==> config.mk <==
export PLATFORM = ihp-sg13g2
export DESIGN_NAME = uart_alu_loader
export DESIGN_NICKNAME = d
export VERILOG_FILES = /design/src/rtl/uart_alu_loader.sv
export SDC_FILE = /design/constraint.sdc
export NUM_CORES = 1
export LEC_CHECK = 0
export BUFFER_PORTS_ARGS = -buffer_cell sg13g2_buf_2
export CAP_MARGIN = 15
export CORE_UTILIZATION = 28
export DETAILED_ROUTE_END_ITERATION = 7
export GPL_TIMING_DRIVEN = 0
export SETUP_SLACK_MARGIN = 0.1
export SLEW_MARGIN = 20
export SYNTH_ARGS = -nofsm -noshare
export SYNTH_HDL_FRONTEND = slang
export SYNTH_SLANG_ARGS = --single-unit
==> constraint.sdc <==
create_clock -name i_clk -period 2.4 [get_ports i_clk]
set_clock_uncertainty 0.1 [all_clocks]
set_input_delay 0.12 -clock i_clk [delete_from_list [all_inputs] [get_ports i_clk]]
set_output_delay 0.12 -clock i_clk [all_outputs]
set_load 0.01 [all_outputs]
==> src/rtl/uart_alu_loader.sv <==
// UART receiver (8N1, or 8E1 with UART_ALU_LOADER_PARITY_EN) that feeds an ALU with operand A, operand B, then opcode.
// Enable pulse and o_data appear one cycle after the stop-bit sample; there is no backpressure, so bytes are pushed as they arrive.
module uart_alu_loader #(
  parameter int NB_DATA   = 8,
  parameter int CLK_FREQ  = 50000000,
  parameter int BAUD_RATE = 19200
) (
  input  logic               i_clk,
  input  logic               i_reset,
  input  logic               i_rx,
  output logic [NB_DATA-1:0] o_data,
  output logic               o_enable_1,
  output logic               o_enable_2,
  output logic               o_enable_3,
  output logic               o_busy,
  output logic               o_frame_error
);

  localparam int DIV   = CLK_FREQ / (BAUD_RATE * 16);
  localparam int DIV_W = $clog2(DIV + 1);
  localparam int BIT_W = $clog2(NB_DATA + 1);

`ifdef UART_ALU_LOADER_PARITY_EN
  typedef enum logic [2:0] {RX_IDLE, RX_START, RX_DATA, RX_PARITY, RX_STOP} rx_state_t;
`else
  typedef enum logic [1:0] {RX_IDLE, RX_START, RX_DATA, RX_STOP} rx_state_t;
`endif
  typedef enum logic [1:0] {LD_WAIT_A, LD_WAIT_B, LD_WAIT_OP} ld_state_t;

  rx_state_t          rx_state, rx_next;
  ld_state_t          ld_state, ld_next;
  logic               rx_meta, rx_sync;
  logic [DIV_W-1:0]   baud_cnt;
  logic [3:0]         s_cnt;
  logic [BIT_W-1:0]   bit_cnt;
  logic [NB_DATA-1:0] shreg;
  logic               line_hold;
  logic               tick, mid_tick, end_tick, last_bit;
  logic               start_det, byte_done, frame_err, stop_ok;

  assign tick     = (baud_cnt == DIV_W'(DIV - 1));
  assign mid_tick = tick && (s_cnt == 4'd7);
  assign end_tick = tick && (s_cnt == 4'd15);
  assign last_bit = (bit_cnt == BIT_W'(NB_DATA - 1));
  assign o_busy   = (rx_state != RX_IDLE);

`ifdef UART_ALU_LOADER_PARITY_EN
  logic par_err;
  assign stop_ok = rx_sync && !par_err;
`else
  assign stop_ok = rx_sync;
`endif

  always_ff @(posedge i_clk) begin
    if (i_reset) begin
      rx_meta <= 1'b1;
      rx_sync <= 1'b1;
    end else begin
      rx_meta <= i_rx;
      rx_sync <= rx_meta;
    end
  end

  always_ff @(posedge i_clk) begin
    if (i_reset) begin
      rx_state <= RX_IDLE;
      ld_state <= LD_WAIT_A;
    end else begin
      rx_state <= rx_next;
      ld_state <= ld_next;
    end
  end

  always_comb begin
    rx_next   = rx_state;
    start_det = 1'b0;
    byte_done = 1'b0;
    frame_err = 1'b0;
    case (rx_state)
      RX_IDLE: begin
        // After a frame error the line must go high again before a new start is accepted (break handling)
        if (!rx_sync && !line_hold) begin
          rx_next   = RX_START;
          start_det = 1'b1;
        end
      end
      RX_START: if (mid_tick) rx_next = rx_sync ? RX_IDLE : RX_DATA;
`ifdef UART_ALU_LOADER_PARITY_EN
      RX_DATA:   if (end_tick && last_bit) rx_next = RX_PARITY;
      RX_PARITY: if (end_tick) rx_next = RX_STOP;
`else
      RX_DATA:   if (end_tick && last_bit) rx_next = RX_STOP;
`endif
      RX_STOP: begin
        if (end_tick) begin
          rx_next   = RX_IDLE;
          byte_done = stop_ok;
          frame_err = !stop_ok;
        end
      end
      default: rx_next = RX_IDLE;
    endcase
  end

  always_ff @(posedge i_clk) begin
    if (i_reset) begin
      baud_cnt  <= '0;
      s_cnt     <= '0;
      bit_cnt   <= '0;
      shreg     <= '0;
      line_hold <= 1'b0;
    end else begin
      // Restarting the divider on start detect keeps every sample point phase-locked to the falling edge
      baud_cnt <= (start_det || tick) ? '0 : baud_cnt + 1'b1;
      if (start_det || (rx_state == RX_START && mid_tick)) s_cnt <= '0;
      else if (tick) s_cnt <= s_cnt + 1'b1;
      if (rx_state == RX_DATA && end_tick) begin
        shreg   <= {rx_sync, shreg[NB_DATA-1:1]};
        bit_cnt <= last_bit ? '0 : bit_cnt + 1'b1;
      end
      if (frame_err) line_hold <= 1'b1;
      else if (rx_sync) line_hold <= 1'b0;
    end
  end

`ifdef UART_ALU_LOADER_PARITY_EN
  always_ff @(posedge i_clk) begin
    if (i_reset || start_det) par_err <= 1'b0;
    else if (rx_state == RX_PARITY && end_tick) par_err <= rx_sync ^ (^shreg);
  end
`endif

  always_comb begin
    ld_next = ld_state;
    if (frame_err) ld_next = LD_WAIT_A;
    else if (byte_done) begin
      case (ld_state)
        LD_WAIT_A: ld_next = LD_WAIT_B;
        LD_WAIT_B: ld_next = LD_WAIT_OP;
        default:   ld_next = LD_WAIT_A;
      endcase
    end
  end

  always_ff @(posedge i_clk) begin
    if (i_reset) begin
      o_data        <= '0;
      o_enable_1    <= 1'b0;
      o_enable_2    <= 1'b0;
      o_enable_3    <= 1'b0;
      o_frame_error <= 1'b0;
    end else begin
      o_enable_1 <= byte_done && (ld_state == LD_WAIT_A);
      o_enable_2 <= byte_done && (ld_state == LD_WAIT_B);
      o_enable_3 <= byte_done && (ld_state == LD_WAIT_OP);
      if (byte_done) begin
        o_data        <= shreg;
        o_frame_error <= 1'b0;
      end else if (frame_err) begin
        o_frame_error <= 1'b1;
      end
    end
  end

endmodule

* Yosys cells after proc, flatten, opt, wreduce, memory -nomap -nowiden
Index checks and enable logic that the tools add are counted.
** Storage, ports and cells
- Word-level logic and storage cells :: 68
- Bits of input ports :: 3
- Register bits :: 43
- Output and inout port bits :: 13
** Cells by class
- Eq/ne operators :: 13
- Reductions and logical operators :: 22
- Add/subtract/negate cells :: 3
- Muxes and demuxes :: 16
** Operators with widths (number)
- $mux W2 :: 5
- $logic_and A1 B1 Y1 :: 9
- $add A4 B1 Y4 const B :: 2
- $add A8 B1 Y8 const B :: 1
- $eq A4 B3 Y1 const B :: 2
- $eq A8 B8 Y1 const B :: 1
- $mux W1 :: 8
- $ne A2 B2 Y1 const B :: 4
- $pmux W2 S4 :: 1
- $reduce_or A2 Y1 :: 4
- $eq A2 B2 Y1 const B :: 3
- $eq A2 B1 Y1 const B :: 2
- $eq A4 B4 Y1 const B :: 1
- $logic_not A2 Y1 :: 2
- $mux W4 :: 1
- $pmux W2 S2 :: 1
- $reduce_and A4 Y1 :: 1
- $reduce_bool A2 Y1 :: 2
- $logic_not A1 Y1 :: 2
- $logic_or A1 B1 Y1 :: 2

* Depth between registers and ports, before layout
Gate-level depths: netlist (run 1).
- Word-level depth :: 6
- Gate-level depth with buffers :: 6

* Worst setup path after synthesis (run 1)
Ideal clock, no wire load.
- Path kind :: register -> register
- From :: register s_cnt[0]
- To :: register o_enable_1
- Setup slack :: 1.235 ns
- Path buffers :: 2
- Required time :: 2.160 ns
- Stages on the path, launching flop included :: 7
- Clock period less this slack :: 1.165 ns
- Data arrival time :: 0.926 ns
- Setup time :: 0.140 ns
- Cells stage by stage :: dfrbpq_1 and3_1 buf_8 nand4_1 buf_4 or2_1 nor4_1
** On the way
- Word-level cells in the longest chain between the ends :: 5
** Ends and longest elaborated chain
- start: declaration :: line 34 : logic [3:0] s_cnt;
- start signal: assignment :: line 116 : else if (tick) s_cnt <= s_cnt + 1'b1;
- $eq A4 B4 Y1 :: line 43 : assign end_tick = tick && (s_cnt == 4'd15);
- $logic_and A1 B1 Y1 :: line 43
- $mux W1 :: line 95 : if (end_tick) begin
- $mux W1 :: line 79 : case (rx_state)
- $logic_and A1 B1 Y1 :: line 153 : o_enable_1 <= byte_done && (ld_state == LD_WAIT_A);
- end signal: assignment :: line 153
- end: declaration :: line 12 : output logic o_enable_1,
No other way between the ends.
A chain may end at the register's enable or synchronous reset.

* Final worst setup path (run 1)
- From :: register baud_cnt[0]
- To :: register o_data[6]
** On the way
- Word-level cells in the longest chain between the ends :: 4
** Ends and longest elaborated chain
- start: declaration :: line 33 : logic [DIV_W-1:0] baud_cnt;
- start signal: assignment :: line 114 : baud_cnt <= (start_det || tick) ? '0 : baud_cnt + 1'b1;
- $eq A8 B8 Y1 :: line 41 : assign tick = (baud_cnt == DIV_W'(DIV - 1));
- $logic_and A1 B1 Y1 :: line 43
- $mux W1 :: line 95
- $mux W1 :: line 79
- end signal: assignment :: line 157 : o_data <= shreg;
- end: declaration :: line 11 : output logic [NB_DATA-1:0] o_data,
No other way between the ends.

==> results of run 1 <==
==> synth_stat cells, types with 2 or more instances <==
cell,instances,area share (%)
nor3_1,3,0.72
dfrbpq_1,43,56
or4_2,2,0.87
inv_1,8,1.2
nor2b_1,14,3.4
and4_1,2,0.77
nand4_1,14,4.0
buf_1,8,1.5
buf_2,4,0.96
buf_4,3,1.2
xor2_1,5,1.9
mux2_1,11,5.3
nor4_1,8,2.3
xnor2_1,3,1.2
a21oi_1,17,4.1
o21ai_1,17,4.1
nand2_1,5,0.96
nor2_1,19,3.7
and3_1,3,1.0
or2_1,5,1.2
nand3_1,6,1.4
==> worst max path at each step <==
| stage | from | end | depth (start not counted) |
|---|---|---|---|
| after floorplan | s_cnt[0] | o_enable_1 | 6 |
| after global placement | baud_cnt[5] | o_data[6] | 6 |
| after detailed placement | s_cnt[0] | o_enable_2 | 7 |
| after CTS | s_cnt[0] | o_enable_2 | 7 |
| after global routing | baud_cnt[0] | o_data[6] | 7 |
| final | baud_cnt[0] | o_data[6] | 7 |
==> placed cells by master (no fill, tap or decap) <==
master	count
dlygate4sd3_1	1
or3_1	1
and4_1	2
xnor2_1	3
a21oi_1	17
or2_1	5
tiehi	43
nand2b_1	1
buf_2	18
nand4_1	14
nand3b_1	1
inv_1	13
buf_8	1
nor2_1	19
and2_1	1
buf_1	20
nand2_1	5
dfrbpq_1	43
a221oi_1	1
and3_1	3
buf_4	12
or4_2	2
xor2_1	5
o21ai_1	17
nand3_1	6
nor4_1	8
nor2b_1	14
mux2_1	11
nor3_1	3
==> final cells by class <==
cell class	instances	area (µm²)	area share [%]
Inverter	8	43.55	0.9760
Clock inverter	5	27.22	0.6100
Clock buffer	9	130.6	2.928
Timing Repair Buffer	27	230.4	5.165
Tie cell	43	312.1	6.995
Sequential cell	43	2107	47.21
Buffer	16	161.5	3.619
Multi-Input combinational cell	139	1450	32.49
==> sequential cells by signal, summed over array words and instances (netlist names), 2 cells and up <==
register,count
s_cnt,4
bit_cnt,4
o_data,8
baud_cnt,8
rx_state,2
shreg,8
ld_state,2
==> logic make-up (layout without fill, tap and decap cells) <==
family / count (synthesis) / in the layout / share of synthesized area, %
flip-flops: 43 / 43 / 55.90
XOR/XNOR: 8 / 8 / 3.081
buffers and inverters: 24 / 65 / 5.441
AND/OR/NAND/NOR: 85 / 85 / 21.52
AO/OA/AOI/OAI: 35 / 35 / 8.570
multiplexers: 11 / 11 / 5.296
other: 1 / 43 / 0.1926
==> through the flow <==
| stage | hold slack [ns] | power (mW) |
|---|---|---|
| after detailed placement | 0.1674 | 1.021 |
| after CTS | 0.05782 | 1.328 |
| after global routing | 0.06290 | 1.360 |
| final | 0.06679 | 1.319 |
| after floorplan | 0.1252 | 1.011 |
| after global placement | 0.1688 | 1.018 |
==> worst max-delay path: cells and delay by family, from the launching register on <==
kind	cells	cell delay [ns]
AOI/OAI and AO/OA	1	0.11
buffers and inverters	3	0.43
DFF	1	0.24
and+or+nand+nor	3	0.50
==> routing by layer <==
layer | vias up | GRT usage [%]
Metal2 | 720 | 10.80
Metal1 | 883 | -
Metal3 | 24 | 6.132
Metal5 | - | 0
Metal4 | 0 | 0.2437
==> report_power, final <==
part | switching [mW] | internal, mW
Clock | 0.164 | 0.144
Sequential | 0.00463 | 0.971
Combinational | 0.0242 | 0.0108
==> reports/results.ini, run 1 <==
[cells_and_area]
nNetsFinal=290
fin_area_um2=4462
diodes=0
post-route-util_pct=34.01
fillers=863
syn_to_final_growth_pct=18.39
layout-drive-gt1-share_pct=11.38
instances_no_fill=290

[synthesis]
syn_inst=207
ys_ff_latch=43
yosys_warnings=1
syn_area_um2=3769
ys.flop_type=dfrbpq_1
yosysSeqAreaShare_pct=55.90
synthDistinctLibCells=28
syn_avg_cell_area_um2=18.21

[place]
place_area_um2=4287
hpwl_um=4775
portBuffers=14
dp.cells=275
gp_congestion=0.4428
pre_cts_ws_ns=0.9161

[floorplanning]
io_pins=16
placementRows=30
core_um2=13120
die_w_um=151.0
initial_core_util_pct=28.73
die-area_um2=22800
n_tap_cell=0
die_height_um=151.0

[critical_path]
critPathArrivalTime_ns=1.52
crit_chain=nor2b_1, and4_1, buf_2, buf_2, buf_1, nand4_1, a21oi_1
reg2reg_to=o_data[6]
cpPeakStageDelay_ns=0.24
cp.required_ns=2.40
end_kind=flop
cp_common_cell=buf_2
start_kind=flop
r2r-start=baud_cnt[0]
r2r_setup_slack_ns=0.88
critPathKind=flop to flop
cp_max_fo=8
cp_slowest_cell=dfrbpq_1
rr_worst_depth=7

[global_routing]
grt_pass1_wl_um=10630
grt_max_degree=9
grt_usage_pct=4.155
grt-ovfl-total=0
first_global_vias=1716
antenna_found_initial=0

[cts]
clk_pin_slew_ns=0.05
cts_max_path_buffers=2
cts_tree=done
clk_latency_ns=0.23
cts_root_buffer=buf_4
cts_setup_buffers=0
clkSinkCount=43
ctsResizeCount=0
htreeDepth=3
cts_hold_buffers=1
cts-buffers-inserted=9

[timing]
finalHoldViolations=0
period_share_pct=63.23
max_slew_margin_pct=90.45
worst_pin_slew_ns=0.2396
finalCriticalPeriod_ns=1.517
fmax_mhz=659.0
setup_slack_ns=0.8825
rsz0062_at_grt=false
drv_fanout=0
setup_total_negative_slack_ns=0
setup_viol=0
slew_viol_final=0

[detailed_routing]
drcViolationCount=0
metal4_length_um=169
wl_per_cell_um=21.80
dr_wl_metal3_um=2697
drt-metal2-wl_um=3456
routed_wirelength_um=6323
viasPerCell=5.610
firstDrtPassIters=4
dr.first_iter.drc_count=108
via_count=1627
ant_nets=0
top_layer=Metal4

[worst_hold_path]
hold_depth=3
hp-start=i_reset
worstHoldEndpoint=shreg[0]
hp-class=primary input to flop

[pwr]
p_leak_nw=553.9
vdd_drop_max_mv=3.965
p_per_area_nw_per_um2=295.7

[status]
status=finished, final reports clean

[run]
maxCapViolCount=0

Note: power is estimated with default switching activity, not from simulation.
==> run 2: changes to the inputs <==
- clock period: 2.4 -> 1.5 ns (I/O delays scaled with it)
==> run 2 against run 1 <==
- non-clock buffer count rose by 6
- routed wire length rose by 1.8%
- sequential share of layout area fell by 0.96 points
- critical endpoint is now o_enable_2
- first-iteration DRC count fell by 7.4%
- sequential power rose by 60%
==> reports/results.ini, run 2 (synthesis gave the netlist of run 1 again) <==
[status]
status=finished, final reports clean  ; unchanged

[worst_hold_path]
hp-class=primary input to flop  ; unchanged
worstHoldEndpoint=shreg[0]  ; unchanged
hold_depth=3  ; unchanged
hp-start=i_reset  ; unchanged

[floorplanning]
n_tap_cell=0  ; unchanged
placementRows=30  ; unchanged
die_height_um=151.0  ; unchanged
die_w_um=151.0  ; unchanged
core_um2=13120  ; unchanged
die-area_um2=22800  ; unchanged
initial_core_util_pct=28.73  ; unchanged
io_pins=16  ; unchanged

[timing]
timing.hold.ws_ns=0.02172  ; was 0.06679 ns
setup_total_negative_slack_ns=0  ; unchanged
setup_slack_ns=0.1797  ; was 0.8825 ns
rsz0062_at_grt=true  ; was false
drv_fanout=0  ; unchanged
finalCriticalPeriod_ns=1.320  ; was 1.517 ns
worst_pin_slew_ns=0.2048  ; was 0.2396 ns
slew_viol_final=0  ; unchanged
fmax_mhz=757.4  ; was 659.0 MHz
setup_viol=0  ; unchanged
finalHoldViolations=0  ; unchanged
max_slew_margin_pct=91.83  ; was 90.45%
period_share_pct=88.02  ; was 63.23%

[critical_path]
reg2reg_to=o_enable_2  ; was o_data[6]
cp_max_fo=8  ; unchanged
start_kind=flop  ; unchanged
r2r_setup_slack_ns=0.18  ; was 0.88 ns
critPathKind=flop to flop  ; unchanged
cp.required_ns=1.48  ; was 2.40 ns
end_kind=flop  ; unchanged
r2r-start=s_cnt[2]  ; was baud_cnt[0]
cp_slowest_cell=dfrbpq_2  ; was dfrbpq_1
crit_chain=and3_1, buf_8, nand4_1, buf_4, buf_2, or2_1, nor4_2  ; was nor2b_1, and4_1, buf_2, buf_2, buf_1, nand4_1, a21oi_1
cpPeakStageDelay_ns=0.20  ; was 0.24 ns
rr_worst_depth=7  ; unchanged
critPathArrivalTime_ns=1.30  ; was 1.52 ns

[cells_and_area]
nNetsFinal=296  ; was 290
reg_top3=baud_cnt (8), o_data (8), shreg (8)  ; unchanged
multi_input_area_um2=1481  ; was 1450 µm²
layout_common_cells=tiehi (43), dfrbpq_1 (36), buf_1 (20), buf_2 (20), nor2_1 (19)  ; was dfrbpq_1 (43), tiehi (43), buf_1 (20)
seqCellArea_um2=2119  ; was 2107 µm²
layout-drive-gt1-share_pct=17.23  ; was 11.38%
layout_commonest_cell=tiehi
diodes=0  ; unchanged
instances_no_fill=296  ; was 290
fillers=853  ; was 863
syn_to_final_growth_pct=21.57  ; was 18.39%
fin_area_um2=4581  ; was 4462 µm²

[run]
maxCapViolCount=0  ; unchanged

[detailed_routing]
wl_per_cell_um=21.75  ; was 21.80 µm
viasPerCell=5.530  ; was 5.610
dr.first_iter.drc_count=100  ; was 108
drcViolationCount=0  ; unchanged
via_count=1637  ; was 1627
firstDrtPassIters=4  ; unchanged
ant_nets=0  ; unchanged
routed_wirelength_um=6438  ; was 6323 µm

[place]
dp.cells=275  ; unchanged
place_area_um2=4287  ; unchanged
hpwl_um=4775  ; unchanged
portBuffers=14  ; unchanged
pre_cts_ws_ns=0.01614  ; was 0.9161 ns
gp_congestion=0.4428  ; unchanged

[cts]
cts_max_path_buffers=2  ; unchanged
clkSinkCount=43  ; unchanged
clk_latency_ns=0.23  ; about the same
clk_pin_slew_ns=0.05  ; about the same
cts-buffers-inserted=9  ; unchanged
cts_root_buffer=buf_4  ; unchanged
cts_tree=done  ; unchanged
htreeDepth=3  ; unchanged

[pwr]
p_per_area_nw_per_um2=461.0  ; was 295.7 nW/µm²
p_leak_nw=549.5  ; was 553.9 nW
vdd_drop_max_mv=5.389  ; was 3.965 mV

[global_routing]
grt_usage_pct=4.172  ; was 4.155%
grt_max_degree=9  ; unchanged
grt-ovfl-total=0  ; unchanged
first_global_vias=1726  ; was 1716
antenna_found_initial=0  ; unchanged
grt_pass1_wl_um=10680  ; was 10630 µm

==> run 2: cell types whose count changed in the layout (fill, tap and decap cells not counted) <==
cell / previous run / this run
nor2b_2: 0 / 2
dfrbpq_2: 0 / 7
nor4_1: 8 / 6
nor4_2: 0 / 2
and2_2: 0 / 1
buf_2: 18 / 20
nor2b_1: 14 / 12
dfrbpq_1: 43 / 36
buf_4: 12 / 16
and2_1: 1 / 0
==> run 2: stage by stage <==
step / util [%] / total power [mW]
floorplan: - / 1.618
global placement: 32.02 / 1.629
detailed placement: 32.68 / 1.634
CTS: 34.19 / 2.127
global route: 34.92 / 2.178
finish: 34.92 / 2.112
==> run 2: worst max path at each step <==
stage                      from    endpoint  slack, ns  cells past startpoint
detailed placement     s_cnt[0]  o_enable_2       0.02                      7
global route        baud_cnt[5]   o_data[6]        0.1                      7
global placement    baud_cnt[5]   o_data[6]       0.17                      6
floorplan              s_cnt[0]  o_enable_1       0.33                      6
finish                 s_cnt[2]  o_enable_2       0.18                      7
CTS                 baud_cnt[5]   o_data[6]       0.11                      7
==> run 2: layout make-up <==
cell class,count,area share (%)
Clock inverter,5,0.5941
Tie cell,43,6.812
Multi-Input combinational cell,139,32.32
Timing Repair Buffer,33,6.574
Buffer,16,3.644
Inverter,8,0.9505
Clock buffer,9,2.851
Sequential cell,43,46.26
==> run 2: timing repair <==
| action | in CTS | in global routing |
|---|---|---|
| setup endpoints to repair | 20 | 23 |
| hold endpoints to repair | 1 | 0 |
| hold buffers | 1 | 0 |
| resized for setup | 8 | 14 |
| pin swaps | 1 | 2 |
| setup buffers | 1 | 5 |
==> run 2: worst max-delay path, delay by kind of cell (launching register included) <==
family	cells	cell delay, ns
DFF	1	0.20
and+or+nand+nor	4	0.54
buffers and inverters	3	0.33
==> run 2: where the power goes <==
group          switching, mW  internal (mW)  total (mW)
clock network          0.261          0.230       0.492
registers            0.00767           1.56        1.56
logic                 0.0392         0.0180      0.0573
==> run 2: per-layer routing <==
metal | up-vias | routed length, µm | track usage [%]
Metal1 | 892 | - | -
Metal4 | 0 | 216 | 0.2437
Metal3 | 35 | 2680 | 6.148
Metal2 | 710 | 3540 | 10.86
Metal5 | - | 0 | 0
==> run 3: changes to the inputs <==
- BUFFER_PORTS_ARGS: -buffer_cell sg13g2_buf_2 -> unset
- CELL_PAD_IN_SITES_DETAIL_PLACEMENT: unset -> 1
- CELL_PAD_IN_SITES_GLOBAL_PLACEMENT: unset -> 2
- DONT_BUFFER_PORTS: unset -> 1
- PLACE_DENSITY_LB_ADDON: unset -> 0.1
- SETUP_SLACK_MARGIN: 0.1 -> 0.4
==> run 3 against run 2 <==
- critical path depth unchanged
- combinational power increased by 13%
- die area unchanged
- sequential cell count unchanged
- worst setup slack improved by 0.088 ns
- fmax increased by 7.1%
- clock power increased by 10%
- register-to-register slack improved by 0.09 ns
- sequential share of layout area decreased by 4.6 points
- non-clock buffer count increased by 3
- final cell count increased by 1.7%
- critical path type unchanged
- largest power group unchanged
==> reports/results.ini, run 3 (synthesis gave the netlist of run 1 again) <==
[status]
status=finished, final reports clean  ; unchanged

[place]
pre_cts_ws_ns=-0.01867  ; was 0.01614 ns
hpwl_um=5396  ; was 4775 µm
portBuffers=0  ; was 14
place_area_um2=4184  ; was 4287 µm²
dp.cells=261  ; was 275
gp_congestion=0.4425  ; was 0.4428

[floorplanning]
initial_core_util_pct=28.73  ; unchanged
die_w_um=151.0  ; unchanged
io_pins=16  ; unchanged
die_height_um=151.0  ; unchanged
die-area_um2=22800  ; unchanged
n_tap_cell=0  ; unchanged
placementRows=30  ; unchanged
core_um2=13120  ; unchanged

[pwr]
vdd_drop_max_mv=3.943  ; was 5.389 mV
p_leak_nw=504.3  ; was 549.5 nW
p_per_area_nw_per_um2=424.7  ; was 461.0 nW/µm²
finalPower_mw=2.166  ; was 2.112 mW

[cells_and_area]
nNetsFinal=299  ; was 296
reg_top3=baud_cnt (8), o_data (8), shreg (8)  ; unchanged
layout_commonest_cell=tiehi  ; unchanged
instances_no_fill=301  ; was 296
fillers=909  ; was 853
syn_to_final_growth_pct=35.34  ; was 21.57%
seqCellArea_um2=2125  ; was 2119 µm²
multi_input_area_um2=1589  ; was 1481 µm²
layout-drive-gt1-share_pct=23.59  ; was 17.23%
post-route-util_pct=38.88  ; was 34.92%
diodes=0  ; unchanged
layout_common_cells=tiehi (43), dfrbpq_1 (33), buf_1 (27)  ; was tiehi (43), dfrbpq_1 (36), buf_1 (20), buf_2 (20), nor2_1 (19)
fin_area_um2=5100  ; was 4581 µm²

[detailed_routing]
drcViolationCount=0  ; unchanged
dr.first_iter.drc_count=78  ; was 100
routed_wirelength_um=7721  ; was 6438 µm
viasPerCell=5.522  ; was 5.530
wl_per_cell_um=25.65  ; was 21.75 µm
firstDrtPassIters=6  ; was 4
ant_nets=0  ; unchanged
via_count=1662  ; was 1637

[timing]
finalHoldViolations=0  ; unchanged
fmax_mhz=811.2  ; was 757.4 MHz
setup_slack_ns=0.2673  ; was 0.1797 ns
drv_fanout=0  ; unchanged
max_slew_margin_pct=92.45  ; was 91.83%
finalCriticalPeriod_ns=1.233  ; was 1.320 ns
slew_viol_final=0  ; unchanged
period_share_pct=82.18  ; was 88.02%
setup_viol=0  ; unchanged
setup_total_negative_slack_ns=0  ; unchanged
rsz0062_at_grt=true  ; unchanged
worst_pin_slew_ns=0.1893  ; was 0.2048 ns
timing.hold.ws_ns=0.03017  ; was 0.02172 ns

[cts]
clkSinkCount=43  ; unchanged
cts_root_buffer=buf_4  ; unchanged
cts-buffers-inserted=9  ; unchanged
clk_pin_slew_ns=0.05  ; about the same
cts_tree=done  ; unchanged
htreeDepth=3  ; unchanged
clk_latency_ns=0.24  ; was 0.23 ns
cts_max_path_buffers=2  ; unchanged

[worst_hold_path]
hp-class=primary input to flop  ; unchanged
hp-start=i_reset  ; unchanged
hold_depth=4  ; was 3
worstHoldEndpoint=rx_state[0]  ; was shreg[0]

[critical_path]
crit_chain=nor2b_2, nand4_1, buf_2, or3_1, buf_8, buf_1, mux2_1  ; was and3_1, buf_8, nand4_1, buf_4, buf_2, or2_1, nor4_2
r2r_setup_slack_ns=0.27  ; was 0.18 ns
cp_max_fo=4  ; was 8
end_kind=flop  ; unchanged
critPathKind=flop to flop  ; unchanged
reg2reg_to=shreg[0]  ; was o_enable_2
rr_worst_depth=7  ; unchanged
start_kind=flop  ; unchanged
critPathArrivalTime_ns=1.26  ; was 1.30 ns
cp_slowest_cell=dfrbpq_2  ; unchanged
r2r-start=baud_cnt[5]  ; was s_cnt[2]
cp.required_ns=1.53  ; was 1.48 ns
worst-path-buf-inv=3  ; unchanged
crit_family=simple AND/OR/NAND/NOR gates  ; unchanged
cpPeakStageDelay_ns=0.19  ; was 0.20 ns

[global_routing]
grt_usage_pct=4.903  ; was 4.172%
grt_max_degree=9  ; unchanged
antenna_found_initial=0  ; unchanged
grt-ovfl-total=0  ; unchanged
first_global_vias=1857  ; was 1726
grt_pass1_wl_um=12170  ; was 10680 µm

[run]
maxCapViolCount=0  ; unchanged

run 3: cell types whose count changed in the layout (fill, tap and decap cells not counted), moves of 6 or more:
cell / before / now
buf_8: 1 / 11
nor2_1: 19 / 13
nor2_2: 0 / 6
buf_2: 20 / 6
buf_1: 20 / 27
buf_16: 0 / 7
run 3: worst reg2reg max path, delay by kind of cell (launching register included):
kind,cells,stage delay (ns)
muxes,1,0.13
DFF,1,0.19
buffers and inverters,3,0.30
and+or+nand+nor,3,0.40
run 3: final cells by class:
class	count	area share, %
sequential	43	41.66
multi-input combinational	139	31.16
clock inverter	5	0.5336
timing repair buffer	36	11.95
buffer	16	4.874
tie	43	6.119
inverter	8	0.8538
clock buffer	11	2.846
run 3: how the worst max path moves through the flow:
stage / startpoint / endpoint / slack, ns / depth (start not counted)
floorplan: s_cnt[0] / o_enable_1 / 0.39 / 6
global placement: baud_cnt[7] / o_data[6] / 0.11 / 6
detailed placement: baud_cnt[7] / o_data[6] / -0.02 / 7
CTS: baud_cnt[5] / shreg[5] / 0.26 / 7
global route: baud_cnt[5] / shreg[7] / 0.16 / 7
finish: baud_cnt[5] / shreg[0] / 0.27 / 7
run 3: power by group:
group | total (mW) | internal (mW) | switching (mW)
Combinational | 0.0646 | 0.0200 | 0.0446
Sequential | 1.56 | 1.55 | 0.00674
Clock | 0.541 | 0.246 | 0.294
Total | 2.17 | 1.82 | 0.346
run 3: repair_timing:
action | 4_1_cts | 5_1_grt
endpoints found under the setup margin | 39 | 39
resized for setup | 44 | 28
setup buffers | 15 | 8
pin swaps | 20 | 21
hold endpoints to repair | 1 | 0
hold buffers | 1 | 0
run 3: routing by layer:
layer	vias up	share of wire, %	wire (µm)	GRT usage (%)
Metal5	-	0	0	0
Metal4	0	0.82	63	0
Metal3	14	43	3335	7.787
Metal2	742	56	4322	12.32
Metal1	906	-	-	-
